===== src/rtl/mpmc11_pkg.sv =====
// mpmc11_pkg: shared state encoding, UI command codes and registered output bundle for the MPMC11 sequencer.
package mpmc11_pkg;
  typedef enum logic [3:0] {
    IDLE, PRESET1, PRESET2, WRITE_DATA0, WRITE_DATA1, WRITE_CMD,
    READ_CMD, READ_DATA0, READ_DATA1, DONE
  } mpmc11_state_t;
  localparam logic [2:0] CMD_WRITE = 3'b000;
  localparam logic [2:0] CMD_READ  = 3'b001;
  typedef struct packed {
    logic       ack;
    logic       err;
    logic       app_en;
    logic [2:0] app_cmd;
    logic       app_wdf_wren;
    logic       app_wdf_end;
    logic       rd_beat;
  } ui_out_t;
  function automatic logic is_wait(input mpmc11_state_t s);
    return s inside {WRITE_DATA0, WRITE_DATA1, WRITE_CMD, READ_CMD, READ_DATA0, READ_DATA1};
  endfunction
endpackage


===== src/rtl/mpmc11_timeout_ctr.sv =====
// mpmc11_timeout_ctr: saturating wait-cycle counter flagging when a limit is reached (limit 0 disables).
module mpmc11_timeout_ctr #(
  parameter int W = 8
) (
  input  logic         clk,
  input  logic         rst,
  input  logic         clr,
  input  logic         en,
  input  logic [W-1:0] limit,
  output logic         expired
);
  logic [W-1:0] cnt_q, cnt_d;
  always_comb cnt_d = clr ? '0 : (en && cnt_q != '1) ? cnt_q + 1'b1 : cnt_q;
  always_ff @(posedge clk)
    if (rst) cnt_q <= '0;
    else cnt_q <= cnt_d;
  // cnt_q counts cycles already spent, so the limit-th waiting cycle is the last one
  assign expired = en && limit != '0 && cnt_q >= limit - 1'b1;
endmodule


===== src/rtl/mpmc11_cmd_sequencer.sv =====
// mpmc11_cmd_sequencer: runs one arbiter request at a time through the two-beat DDR UI handshake.
module mpmc11_cmd_sequencer
  import mpmc11_pkg::*;
#(
  parameter int AWID   = 32,
  parameter int TO_CYC = 255
) (
  input  logic            clk,
  input  logic            rst,
  input  logic            req,
  input  logic            we,
  input  logic [AWID-1:0] adr,
  output logic            ack,
  output logic            err,
  output mpmc11_state_t   state,
  output logic            app_en,
  output logic [2:0]      app_cmd,
  output logic [AWID-1:0] app_addr,
  input  logic            app_rdy,
  output logic            app_wdf_wren,
  output logic            app_wdf_end,
  input  logic            app_wdf_rdy,
  input  logic            app_rd_data_valid,
  output logic            rd_beat
);
  localparam logic [AWID-1:0] ALIGN = ~AWID'(4'hF);
  mpmc11_state_t   state_q, state_d;
  ui_out_t         out_q, out_d;
  logic            we_q, we_d;
  logic [AWID-1:0] addr_q, addr_d;
  logic            hs, expired, to;
  always_comb begin
    hs = (state_q inside {WRITE_DATA0, WRITE_DATA1} && app_wdf_rdy) ||
         (state_q inside {WRITE_CMD, READ_CMD} && app_rdy) ||
         (state_q inside {READ_DATA0, READ_DATA1} && app_rd_data_valid);
    to = is_wait(state_q) && !hs && expired;
    we_d = (state_q == IDLE && req) ? we : we_q;
    addr_d = (state_q == IDLE && req) ? adr & ALIGN : addr_q;
    case (state_q)
      IDLE:        state_d = req ? PRESET1 : IDLE;
      PRESET1:     state_d = PRESET2;
      PRESET2:     state_d = we_q ? WRITE_DATA0 : READ_CMD;
      WRITE_DATA0: state_d = hs ? WRITE_DATA1 : state_q;
      WRITE_DATA1: state_d = hs ? WRITE_CMD : state_q;
      WRITE_CMD:   state_d = hs ? DONE : state_q;
      READ_CMD:    state_d = hs ? READ_DATA0 : state_q;
      READ_DATA0:  state_d = hs ? READ_DATA1 : state_q;
      READ_DATA1:  state_d = hs ? DONE : state_q;
      default:     state_d = IDLE;
    endcase
    if (to) state_d = DONE;
    // outputs decode the next state so they line up with state_q after the edge
    out_d.ack = state_d == DONE;
    out_d.err = to;
    out_d.app_en = state_d inside {WRITE_CMD, READ_CMD};
    out_d.app_cmd = state_d == READ_CMD ? CMD_READ : CMD_WRITE;
    out_d.app_wdf_wren = state_d inside {WRITE_DATA0, WRITE_DATA1};
    out_d.app_wdf_end = state_d == WRITE_DATA1;
    out_d.rd_beat = state_d == READ_DATA1;
  end
  always_ff @(posedge clk)
    if (rst) begin
      state_q <= IDLE;
      out_q <= '0;
      we_q <= 1'b0;
      addr_q <= '0;
    end else begin
      state_q <= state_d;
      out_q <= out_d;
      we_q <= we_d;
      addr_q <= addr_d;
    end
  mpmc11_timeout_ctr #(.W(8)) u_to (
    .clk(clk),
    .rst(rst),
    .clr(state_d != state_q),
    .en(is_wait(state_q)),
    .limit(8'(TO_CYC)),
    .expired(expired)
  );
  assign state = state_q;
  assign app_addr = addr_q;
  assign ack = out_q.ack;
  assign err = out_q.err;
  assign app_en = out_q.app_en;
  assign app_cmd = out_q.app_cmd;
  assign app_wdf_wren = out_q.app_wdf_wren;
  assign app_wdf_end = out_q.app_wdf_end;
  assign rd_beat = out_q.rd_beat;
endmodule


===== config.mk =====
export PLATFORM = ihp-sg13g2
export DESIGN_NAME = mpmc11_cmd_sequencer
export DESIGN_NICKNAME = d
export VERILOG_FILES = /design/src/rtl/mpmc11_pkg.sv /design/src/rtl/mpmc11_timeout_ctr.sv /design/src/rtl/mpmc11_cmd_sequencer.sv
export SDC_FILE = /design/constraint.sdc
export NUM_CORES = 1
export LEC_CHECK = 0
export BUFFER_PORTS_ARGS = -buffer_cell sg13g2_buf_2
export CAP_MARGIN = 20
export CORE_MARGIN = 20
export CORE_UTILIZATION = 56
export DETAILED_ROUTE_END_ITERATION = 6
export PLACE_DENSITY = 0.87
export SLEW_MARGIN = 5
export SYNTH_ARGS = -nofsm -noshare
export SYNTH_HDL_FRONTEND = slang
export SYNTH_SLANG_ARGS = --single-unit

===== constraint.sdc =====
create_clock -name clk -period 3.1 [get_ports clk]
set_input_delay 0.155 -clock clk [delete_from_list [all_inputs] [get_ports clk]]
set_output_delay 0.155 -clock clk [all_outputs]
set_load 0.01 [all_outputs]

After elaboration in Yosys (flattened, before gate mapping). Index checks and enable logic that the tools add are counted.

Flip-flop bits (word level): 50. Input bits: 39. Output and inout bits: 45.

Add/sub/neg operators: 1. Magnitude comparators: 1. Equality and inequality tests: 16. Mux-type cells: 10. Reduce and logical (&&, ||, !) cells: 20.

Operator list (number): one-hot mux 4 bit (8 select lines) (1); equality test 4 x 3 -> 1 bit (second input constant) (7); two-way mux 4 bit (6); equality test 4 x 2 -> 1 bit (second input constant) (3); equality test 4 bit (second input constant) (3); nonzero test 2 bit (5); adder 8 x 1 -> 8 bit (second input constant) (1); >= comparator 8 bit (second input constant) (1); logical AND 1 bit (8); != test 8 bit (second input constant) (1); nonzero test 6 bit (1); equality test 4 x 1 -> 1 bit (second input constant) (1); zero test 4 bit (1); != test 4 bit (1); OR reduction 2 bit (2); two-way mux 3 bit (1); logical OR 1 bit (2); two-way mux 1 bit (2); zero test 1 bit (1).

Depth between registers and ports, before layout. Gate-level depths: netlist of the first run.

Depth in word-level cells: 11. Depth in mapped cells: 8. Depth with buffers taken out: 6.

Modules after synthesis. Synthesis of the first run repeated with hierarchy kept, for this count alone.

Cells, all modules: 310. Area total of the unflattened synthesis: 4699.1 sq um.

By module, submodules not included: mpmc11_cmd_sequencer (instances 1, cells each 232, area an instance 3619.6 sq um); mpmc11_timeout_ctr (instances 1, cells each 78, area an instance 1079.5 sq um).

Worst setup path before layout of the first run. OpenSTA, ideal clock, no wires.

Path kind: register to register. From: reg state_q[1], in the netlist state[1]. To: reg u_to.cnt_q[2]. Setup time: 129 ps. Arrival time: 1094 ps. Path slack: 1877 ps. Stages on the path, launching flop included: 9. Buffers on the path: 2. Period minus slack after synthesis: 1223 ps. Cells stage by stage: dfrbpq_1 buf_4 mux2_1 nand3_1 nand3_1 nor4_1 nand3_1 buf_2 nor3_1.

Word-level cells in the longest chain between the ends: 11. Elaborated cells between the ends (all ways): 33.

Ends and longest elaborated chain: start: declaration (line mpmc11_cmd_sequencer.sv:27) `mpmc11_state_t state_q, state_d;`; start signal: assignment (line mpmc11_cmd_sequencer.sv:68) `state_q <= state_d;`; parallel branches: the longest is 11 deep, another holds one-hot mux 4 bit (8 select lines); end signal: assignment (line mpmc11_timeout_ctr.sv:16) `else cnt_q <= cnt_d;`; end: declaration (line mpmc11_timeout_ctr.sv:12) `logic [W-1:0] cnt_q, cnt_d;`.

Several ways; the timed one is not identified. A chain may end at the register's enable or synchronous reset.

Final worst setup path of the first run.
From: reg state_q[1], in the netlist state[1]. To: reg addr_q[5], in the netlist app_addr[5].

Word-level cells in the longest chain between the ends: 2.

Ends and longest elaborated chain: zero test 4 bit (line mpmc11_cmd_sequencer.sv:38) `addr_d = (state_q == IDLE && req) ? adr & ALIGN : addr_q;`; logical AND 1 bit (line mpmc11_cmd_sequencer.sv:38); end signal: assignment (line mpmc11_cmd_sequencer.sv:71) `addr_q <= addr_d;`; end: declaration (line mpmc11_cmd_sequencer.sv:30) `logic [AWID-1:0] addr_q, addr_d;`.

No other way between the ends.

==> results of run 1 <==
[critical path, stage by stage (launching register included)]
cell	delay, ns
dfrbpq_1	0.25
buf_1	0.18
nor2_2	0.17
nand3_1	0.31
buf_1	0.22
buf_1	0.17
buf_1	0.17
nand2_1	0.08
a21oi_1	0.07
[final timing paths]
check                  end  slack (ns)  cells after the start
max            app_addr[5]        1.36                      8
min           app_addr[21]         0.1                      3
max reg2reg    app_addr[5]        1.36                      8
min reg2reg  u_to.cnt_q[7]        0.30                      2
[layer usage]
metal	routed length [um]	share of wire	up-vias
Metal1	-	-	1149
Metal2	5130	0.58	913
Metal3	3620	0.41	32
Metal4	150	0.017	0
Metal5	0	0	-
[through the flow]
stage / area, um2 / util / hold slack [ns]
after floorplan: 4830 / - / 0.261
after global placement: 5390 / 0.730 / 0.285
after detailed placement: 5390 / 0.730 / 0.287
after CTS: 5520 / 0.748 / 0.0843
after global routing: 5520 / 0.748 / 0.0762
final: 5520 / 0.748 / 0.0951
[registers in the layout, summed over array words and instances (netlist names)]
register,flops
ack,1
app_addr,28
app_cmd,1
app_en,1
app_wdf_end,1
app_wdf_wren,1
err,1
rd_beat,1
state,4
u_to.cnt_q,8
we_q,1
[Yosys cell counts, types with 5 or more instances]
library cell	instances	area [um2]
mux2_1	6	109
nor2_1	16	116
o21ai_1	7	63.5
nand2_1	70	508
nor2b_1	9	81.6
buf_1	14	102
nand3_1	9	81.6
inv_1	6	32.7
and2_1	11	99.8
a22oi_1	5	54.2
a21oi_1	36	327
nand2b_1	6	54.4
dfrbpq_1	48	2350
[cell families (layout without fill, tap and decap cells)]
logic type / after synthesis / in the layout / synth area share
compound gates: 49 / 49 / 0.103
xor+xnor: 3 / 3 / 0.00978
buf+inv: 28 / 104 / 0.0554
flops: 48 / 48 / 0.528
mux: 6 / 6 / 0.0245
other cells: 2 / 54 / 0.00326
simple gates: 142 / 142 / 0.276
[layout make-up]
| type | instances | area, um2 |
|---|---|---|
| inverter | 6 | 32.7 |
| timing repair buffer | 89 | 778 |
| clock buffer | 9 | 131 |
| fill | 370 | 1860 |
| sequential | 48 | 2350 |
| tie | 54 | 392 |
| multi-input combinational | 200 | 1840 |
[power groups by stage]
stage | sequential (W) | combinational (W) | clock, W
floorplan | 0.000951 | 0.000170 | 0
global placement | 0.000941 | 0.000257 | 0
detailed placement | 0.000943 | 0.000266 | 0
CTS | 0.000932 | 0.000267 | 0.000240
global route | 0.000935 | 0.000298 | 0.000263
finish | 0.000932 | 0.000267 | 0.000231
==> results.py, run 1 <==
metrics = {
    "run_status": {
        "status": "complete, no violations",
    },
    "power_and_ir_drop": {
        "p_per_area_nw_per_um2": 259,
        "comb_power_share": 0.186,
        "p_leak_nw": 139,
        "power_frac_clock": 0.162,
        "p_int_w": 0.00113,
        "ir_drop_mv": 2.74,
        "swShare": 0.212,
        "power.total_w": 0.00143,
        "p_sw_w": 0.000303,
        "seq_power_share": 0.652,
    },
    "layout": {
        "final_common_cell": "buf_2",
        "synthToLayoutAreaGrowth_pct": 24.1,
        "n_antenna_cell": 0,
        "drive_above_1_share": 0.224,
        "nNetsFinal": 447,
        "most-common-layout-cells": "73 x buf_2, 70 x nand2_1, 48 x dfrbpq_1, 48 x tiehi, 36 x a21oi_1",
        "fin_cells": 406,
    },
    "critical_path": {
        "worstReg2RegStart": "state[1]",
        "crit_start": "state[1]",
        "worstPathArrival_ns": 1.85,
        "worstSetupEndpointType": "flop",
        "cp.required_ns": 3.21,
        "crit_fanout": 8,
        "start_kind": "flop",
        "crit_type": "reg -> reg",
    },
    "clocking": {
        "post_cts_resized": 0,
        "clockBufferDepth": 2,
        "ctsHoldBuffers": 0,
        "clkLatencyLatePin_ns": 0.23,
        "cts_setup_buffers": 0,
        "cts_htree_levels": 3,
        "cts.clk_slew.worst_paths_ns": 0.05,
        "numCtsBuffers": 9,
        "cts_tree": "done",
        "clock-root-buffer": "buf_4",
        "cts_sinks": 48,
    },
    "sta": {
        "fanout_violations": 0,
        "finalCriticalPeriod_ns": 1.74,
        "hold_violations": 0,
        "max_freq_ghz": 0.575,
        "setup_violations": 0,
        "fin_setup_tns_ns": 0,
        "drv_slew": 0,
        "period_share": 0.561,
        "worst_slew_pin_slew_ns": 0.373,
        "slew-limit-headroom": 0.851,
        "rsz0062_at_grt": "false",
        "finalWorstSetupSlack_ns": 1.36,
        "clock_skew_ns": 0.00716,
    },
    "logic_synthesis": {
        "yosysSeqAreaShare": 0.528,
        "syn-instance-count": 278,
        "syn_area_um2": 4450,
        "synth_area_per_cell_um2": 16.0,
        "synthFlopType": "dfrbpq_1",
        "ys_warn_count": 1,
        "ys_types": 33,
        "synth_seq_cells": 48,
    },
    "global_route": {
        "busiest_layer": "Metal2",
        "metal4_usage": 0,
        "first_global_vias": 2145,
        "use_metal2": 0.210,
        "grt_max_degree": 9,
        "antenna_found_initial": 0,
        "grt-ovfl-total": 0,
        "grt_util_all_layers": 0.0774,
        "grt_first_pass_wirelength_um": 13900,
        "grtUsagemetal3": 0.111,
    },
    "floorplanning": {
        "n_tap_cell": 0,
        "die_w_um": 129,
        "rows": 22,
        "die_area_um2": 16700,
        "dieHeight_um": 129,
        "boundaryPins": 84,
        "coreArea_um2": 7380,
        "initial_core_util": 0.603,
    },
    "run": {
        "maxCapViolCount": 0,
    },
    "route": {
        "dr.pass1.iters": 4,
        "drt-total-wl_um": 8900,
        "post-route-drc-count": 0,
        "initialDrtViolationCount": 76,
        "vias": 2094,
        "wl_per_cell_um": 21.9,
        "via_per_inst": 5.16,
        "detail-route-antenna-nets": 0,
    },
    "hold_path": {
        "hold_class": "in -> reg",
        "min_from": "adr[21]",
    },
    "placement": {
        "place_congestion": 0.545,
        "place_hpwl_um": 7220,
        "dp_slack_ns": 1.36,
        "placedCellCount": 397,
        "numPortBuffers": 73,
    },
}
(Power assumes the default switching activity.)
==> run 2, diff against run 1 <==
--- a/config.mk
+++ b/config.mk
@@ -8,9 +8,9 @@
 export BUFFER_PORTS_ARGS = -buffer_cell sg13g2_buf_2
 export CAP_MARGIN = 20
 export CORE_MARGIN = 20
-export CORE_UTILIZATION = 56
+export CORE_UTILIZATION = 52
 export DETAILED_ROUTE_END_ITERATION = 6
-export PLACE_DENSITY = 0.87
+export PLACE_DENSITY = 0.82
 export SLEW_MARGIN = 5
 export SYNTH_ARGS = -nofsm -noshare
 export SYNTH_HDL_FRONTEND = slang
==> constraint.sdc (replaced) <==
create_clock -name clk -period 1.8 [get_ports clk]
set_input_delay 0.09 -clock clk [delete_from_list [all_inputs] [get_ports clk]]
set_output_delay 0.09 -clock clk [all_outputs]
set_load 0.01 [all_outputs]
==> run 2 against run 1 <==
Net effect:
- final area is 0.69% higher
- combinational power is 75% higher
- utilization is 5.4 points lower
- sequential share of layout area is 0.29 points lower
- non-clock buffer count is 5 higher
- clock skew is 0.0057 ns lower
==> results.py, run 2 (synthesis gave the netlist of run 1 again) <==
metrics = {
    "run_status": {
        "status": "complete, no violations",
    },
    "global_route": {
        "grt_max_degree": 9,
        "grt-ovfl-total": 0,
        "grt_util_all_layers": 0.0678,
        "busiest_layer": "Metal2",
        "metal4_usage": 0,
        "use_metal2": 0.174,
        "first_global_vias": 2124,
        "antenna_found_initial": 0,
        "grt_first_pass_wirelength_um": 13100,
        "grtUsagemetal3": 0.106,
    },
    "clocking": {
        "cts_sinks": 48,
        "clock-root-buffer": "buf_4",
        "post_cts_resized": 0,
        "ctsHoldBuffers": 0,
        "clkLatencyLatePin_ns": 0.22,
        "clockBufferDepth": 2,
        "numCtsBuffers": 9,
        "cts_setup_buffers": 0,
        "cts_tree": "done",
        "cts.clk_slew.worst_paths_ns": 0.04,
        "cts_htree_levels": 3,
    },
    "critical_path": {
        "reg2reg_to": "ack",
        "worstSetupEndpointType": "flop",
        "cp.required_ns": 1.89,
        "cp_slowest_cell": "nor4_2",
        "max_stage_delay_ns": 0.30,
        "path_cells": "buf_2, nor2_2, a22oi_1, nor4_2, o21ai_1, nor2_1",
        "reg2reg_depth": 6,
        "worstReg2RegStart": "state[1]",
        "critPathTopFamily": "simple AND/OR/NAND/NOR gates",
        "crit_fanout": 8,
        "crit_type": "reg -> reg",
        "regToRegSetupSlack_ns": 0.29,
        "worstPathArrival_ns": 1.60,
        "crit_buf_inv": 1,
        "start_kind": "flop",
    },
    "route": {
        "via_per_inst": 5.07,
        "routedLengthmetal2_um": 4960,
        "vias": 2082,
        "dr.pass1.iters": 4,
        "wl_per_cell_um": 20.9,
        "initialDrtViolationCount": 100,
        "wl_metal3_um": 3590,
        "drt-total-wl_um": 8610,
        "dr_wl_metal4_um": 68,
        "detail-route-antenna-nets": 0,
        "post-route-drc-count": 0,
    },
    "layout": {
        "final_area_um2": 5560,
        "most-common-layout-cells": "74 x buf_2, 70 x nand2_1, 48 x dfrbpq_1, 48 x tiehi, 36 x a21oi_1",
        "drive_above_1_share": 0.224,
        "n_antenna_cell": 0,
        "largest_reg_flops": 28,
        "synthToLayoutAreaGrowth_pct": 24.9,
        "num-fill-cells": 403,
        "nNetsFinal": 452,
        "final_common_cell": "buf_2",
    },
    "sta": {
        "max_freq_ghz": 0.662,
        "period_share": 0.839,
        "clock_skew_ns": 0.00150,
        "finalCriticalPeriod_ns": 1.51,
        "setup_violations": 0,
        "worst_slew_pin_slew_ns": 0.345,
        "fanout_violations": 0,
        "hold_violations": 0,
        "drv_slew": 0,
        "slew-limit-headroom": 0.863,
        "fin_setup_tns_ns": 0,
        "rsz0062_at_grt": "false",
    },
    "hold_path": {
        "hold_class": "in -> reg",
        "min_path_cells": 2,
        "hold_end": "app_addr[11]",
        "min_from": "rst",
    },
    "placement": {
        "placedInstanceArea_um2": 5430,
        "place_congestion": 0.548,
        "place_hpwl_um": 7170,
        "numPortBuffers": 73,
    },
    "power_and_ir_drop": {
        "p_leak_nw": 179,
        "ir_drop_mv": 3.54,
        "p_per_area_nw_per_um2": 444,
    },
    "floorplanning": {
        "die_area_um2": 17600,
        "coreArea_um2": 8010,
        "initial_core_util": 0.555,
        "die_w_um": 133,
        "rows": 23,
        "n_tap_cell": 0,
        "dieHeight_um": 133,
        "boundaryPins": 84,
    },
    "run": {
        "maxCapViolCount": 0,
    },
}
run 2: worst reg2reg max path, stage by stage, from the launching register on:
cell	delay, ns
dfrbpq_1	0.23
buf_2	0.15
nor2_2	0.15
a22oi_1	0.27
nor4_2	0.31
o21ai_1	0.18
nor2_1	0.11
run 2: how the worst max path moves through the flow:
| stage | to | start | slack [ns] | depth (start not counted) |
|---|---|---|---|---|
| 2_1_floorplan | u_to.cnt_q[2] | state[1] | 0.58 | 8 |
| 3_3_place_gp | ack | state[1] | 0.36 | 6 |
| 3_5_place_dp | ack | state[1] | 0.32 | 6 |
| 4_1_cts | ack | state[1] | 0.29 | 6 |
| 5_1_grt | rd_beat | state[1] | 0.17 | 6 |
| 6_report | ack | state[1] | 0.29 | 6 |
run 2: final cells by class:
class | instances | area (um2) | area share
Tie cell | 54 | 392 | 0.0705
Sequential cell | 48 | 2350 | 0.423
Timing Repair Buffer | 94 | 816 | 0.147
Clock buffer | 9 | 131 | 0.0235
Multi-Input combinational cell | 200 | 1840 | 0.331
Inverter | 6 | 32.7 | 0.00587
run 2: power breakdown:
part | switching, W | total, W | internal (W)
combinational | 0.000272 | 0.000467 | 0.000194
sequential | 0.0000338 | 0.00160 | 0.00157
clock | 0.000212 | 0.000396 | 0.000184
run 2: stage by stage:
step,instances,setup WS [ns],utilization,hold WS [ns],total power (W)
5_1_grt,411,0.166,0.694,0.00956,0.00257
3_3_place_gp,402,0.356,0.678,0.257,0.00208
2_1_floorplan,330,0.577,-,0.196,0.00193
6_report,411,0.289,0.694,0.0258,0.00247
3_5_place_dp,402,0.323,0.678,0.260,0.00209
4_1_cts,411,0.291,0.694,0.0162,0.00248
run 2: metal layers:
layer   vias up  share of wire
Metal3       24           0.42
Metal5        -              0
Metal2      896           0.58
Metal4        0         0.0079
Metal1     1162              -
==> run 3, diff against run 2 <==
--- a/config.mk
+++ b/config.mk
@@ -8,9 +8,9 @@
 export BUFFER_PORTS_ARGS = -buffer_cell sg13g2_buf_2
 export CAP_MARGIN = 20
 export CORE_MARGIN = 20
-export CORE_UTILIZATION = 52
+export CORE_UTILIZATION = 47
 export DETAILED_ROUTE_END_ITERATION = 6
-export PLACE_DENSITY = 0.82
+export PLACE_DENSITY = 0.78
 export SLEW_MARGIN = 5
 export SYNTH_ARGS = -nofsm -noshare
 export SYNTH_HDL_FRONTEND = slang
==> constraint.sdc (replaced) <==
create_clock -name clk -period 1.3 [get_ports clk]
set_input_delay 0.065 -clock clk [delete_from_list [all_inputs] [get_ports clk]]
set_output_delay 0.065 -clock clk [all_outputs]
set_load 0.01 [all_outputs]
==> run 3 against run 2 <==
Net effect:
- maximum frequency up 19%
- combinational power rose by 74%
- non-clock buffer count up 38
- via count increased by 11%
- first-iteration DRC count decreased by 14%
- critical endpoint is now u_to.cnt_q[0]
- largest cell class unchanged
- largest power group unchanged
==> results.py, run 3 (synthesis gave the netlist of run 1 again) <==
metrics = {
    "sta": {
        "period_share": 0.978,
        "holdWs_ns": 0.0127,
        "slew-limit-headroom": 0.927,
        "fanout_violations": 0,
        "setup_violations": 0,
        "max_freq_ghz": 0.786,
        "finalWorstSetupSlack_ns": 0.0283,
        "fin_setup_tns_ns": 0,
        "drv_slew": 0,
        "clock_skew_ns": 0.00455,
        "worst_slew_pin_slew_ns": 0.184,
        "hold_violations": 0,
        "finalCriticalPeriod_ns": 1.27,
        "rsz0062_at_grt": "true",
    },
    "power_and_ir_drop": {
        "swShare": 0.217,
        "power_frac_clock": 0.157,
        "p_int_w": 0.00282,
        "p_per_area_nw_per_um2": 585,
        "seq_power_share": 0.618,
        "p_leak_nw": 223,
        "ir_drop_mv": 4.55,
        "comb_power_share": 0.226,
        "p_sw_w": 0.000780,
    },
    "critical_path": {
        "path_cells": "buf_8, mux2_1, nand3_1, nand3_1, nor4_2, nand3_1, buf_4, nor2_1",
        "crit_start": "state[1]",
        "cp_slowest_cell": "dfrbpq_2",
        "worstPathArrival_ns": 1.38,
        "max_stage_delay_ns": 0.22,
        "crit_cells": 8,
        "worstReg2RegStart": "state[1]",
        "crit_path_end": "u_to.cnt_q[0]",
        "cpMostUsedCell": "nand3_1",
        "crit_fanout": 7,
        "critPathTopFamily": "simple AND/OR/NAND/NOR gates",
        "crit_type": "reg -> reg",
        "reg2reg_to": "u_to.cnt_q[0]",
        "cp.required_ns": 1.41,
        "worstSetupEndpointType": "flop",
        "regToRegSetupSlack_ns": 0.03,
        "start_kind": "flop",
        "reg2reg_depth": 8,
        "crit_buf_inv": 2,
    },
    "layout": {
        "most-common-layout-cells": "80 x buf_2, 70 x nand2_1, 48 x tiehi",
        "multi_input_area_um2": 1870,
        "nNetsFinal": 490,
        "synthToLayoutAreaGrowth_pct": 38.2,
        "largest_reg_flops": 28,
        "drive_above_1_share": 0.252,
        "seq_area_um2": 2360,
        "final_common_cell": "buf_2",
        "num-fill-cells": 468,
        "n_antenna_cell": 0,
    },
    "route": {
        "dr.pass1.iters": 4,
        "wl_per_cell_um": 21.6,
        "via_per_inst": 5.15,
        "initialDrtViolationCount": 86,
        "detail-route-antenna-nets": 0,
        "vias": 2313,
        "drt-total-wl_um": 9680,
        "post-route-drc-count": 0,
    },
    "clocking": {
        "clockBufferDepth": 2,
        "cts_sinks": 48,
        "clkLatencyLatePin_ns": 0.23,
        "cts_tree": "done",
        "numCtsBuffers": 9,
        "cts_htree_levels": 3,
        "cts.clk_slew.worst_paths_ns": 0.05,
        "clock-root-buffer": "buf_4",
    },
    "global_route": {
        "first_global_vias": 2410,
        "antenna_found_initial": 0,
        "grt_first_pass_wirelength_um": 14700,
        "grt_max_degree": 9,
        "grt-ovfl-total": 0,
        "grt_util_all_layers": 0.0690,
    },
    "floorplanning": {
        "rows": 25,
        "die_w_um": 137,
        "die_area_um2": 18900,
        "n_tap_cell": 0,
        "initial_core_util": 0.486,
        "coreArea_um2": 9160,
        "dieHeight_um": 137,
        "boundaryPins": 84,
    },
    "run": {
        "maxCapViolCount": 0,
    },
    "placement": {
        "place_hpwl_um": 7130,
        "place_congestion": 0.556,
        "dp_slack_ns": -0.0413,
        "numPortBuffers": 73,
    },
    "run_status": {
        "status": "complete, no violations",
    },
    "hold_path": {
        "hold_class": "in -> reg",
    },
}
## run 3: cell count changes in the layout (fill, tap and decap cells not counted), moves of 2 or more
| cell | previous run | this run |
|---|---|---|
| dfrbpq_2 | 0 | 2 |
| dlygate4sd3_1 | 0 | 21 |
| dfrbpq_1 | 48 | 46 |
| nor2_1 | 16 | 13 |
| buf_4 | 9 | 11 |
| buf_2 | 74 | 80 |
| buf_8 | 0 | 4 |
| buf_1 | 20 | 25 |
| nor2_2 | 2 | 5 |
## run 3: worst register-to-register path, delay by kind of cell, from the launching register on
family        cells  stage delay (ns)
mux               1             0.16
simple gates      5             0.56
flops             1             0.22
buf+inv           2             0.21
## run 3: per-layer routing
metal   GRT usage  routed length (um)  vias up
Metal5          0                   0        -
Metal4          0                 276        0
Metal3     0.0981                3890       43
Metal2      0.190                5520     1032
Metal1          -                   -     1238
## run 3: how the worst min path moves through the flow
stage / startpoint / endpoint / slack, ns / depth (start not counted)
finish: adr[11] / app_addr[11] / 0.01 / 3
floorplan: adr[10] / app_addr[10] / 0.17 / 2
detailed placement: adr[23] / app_addr[23] / 0.24 / 3
global placement: adr[23] / app_addr[23] / 0.24 / 3
CTS: adr[17] / app_addr[17] / 0.0006 / 3
global route: adr[24] / app_addr[24] / 0.0003 / 3
## run 3: layout make-up
class	count	share of cell area
Sequential cell	48	0.383
Multi-Input combinational cell	200	0.304
Timing Repair Buffer	132	0.223
Tie cell	54	0.0637
Clock buffer	9	0.0212
Inverter	6	0.00531
## run 3: per-stage QoR
stage	instances	utilization	power, W	instance area, um2
2_1_floorplan	330	-	0.00267	4830
3_3_place_gp	409	0.601	0.00292	5500
3_5_place_dp	410	0.602	0.00294	5510
4_1_cts	441	0.652	0.00353	5980
5_1_grt	449	0.671	0.00375	6150
6_report	449	0.671	0.00360	6150
## run 3: power groups by stage
stage | sequential [W] | combinational [W] | clock [W]
floorplan | 0.00227 | 0.000405 | 0
global placement | 0.00224 | 0.000672 | 0
detailed placement | 0.00225 | 0.000690 | 0
CTS | 0.00222 | 0.000727 | 0.000586
global route | 0.00223 | 0.000892 | 0.000631
finish | 0.00222 | 0.000812 | 0.000564
## run 3: repair_timing
action                                  4_1_cts  5_1_grt
hold endpoints to repair                     19        2
endpoints found under the setup margin        8       42
hold buffers                                 19        2
setup buffers                                 3        6
pin swaps                                     1       10
gates resized for setup                       1       12
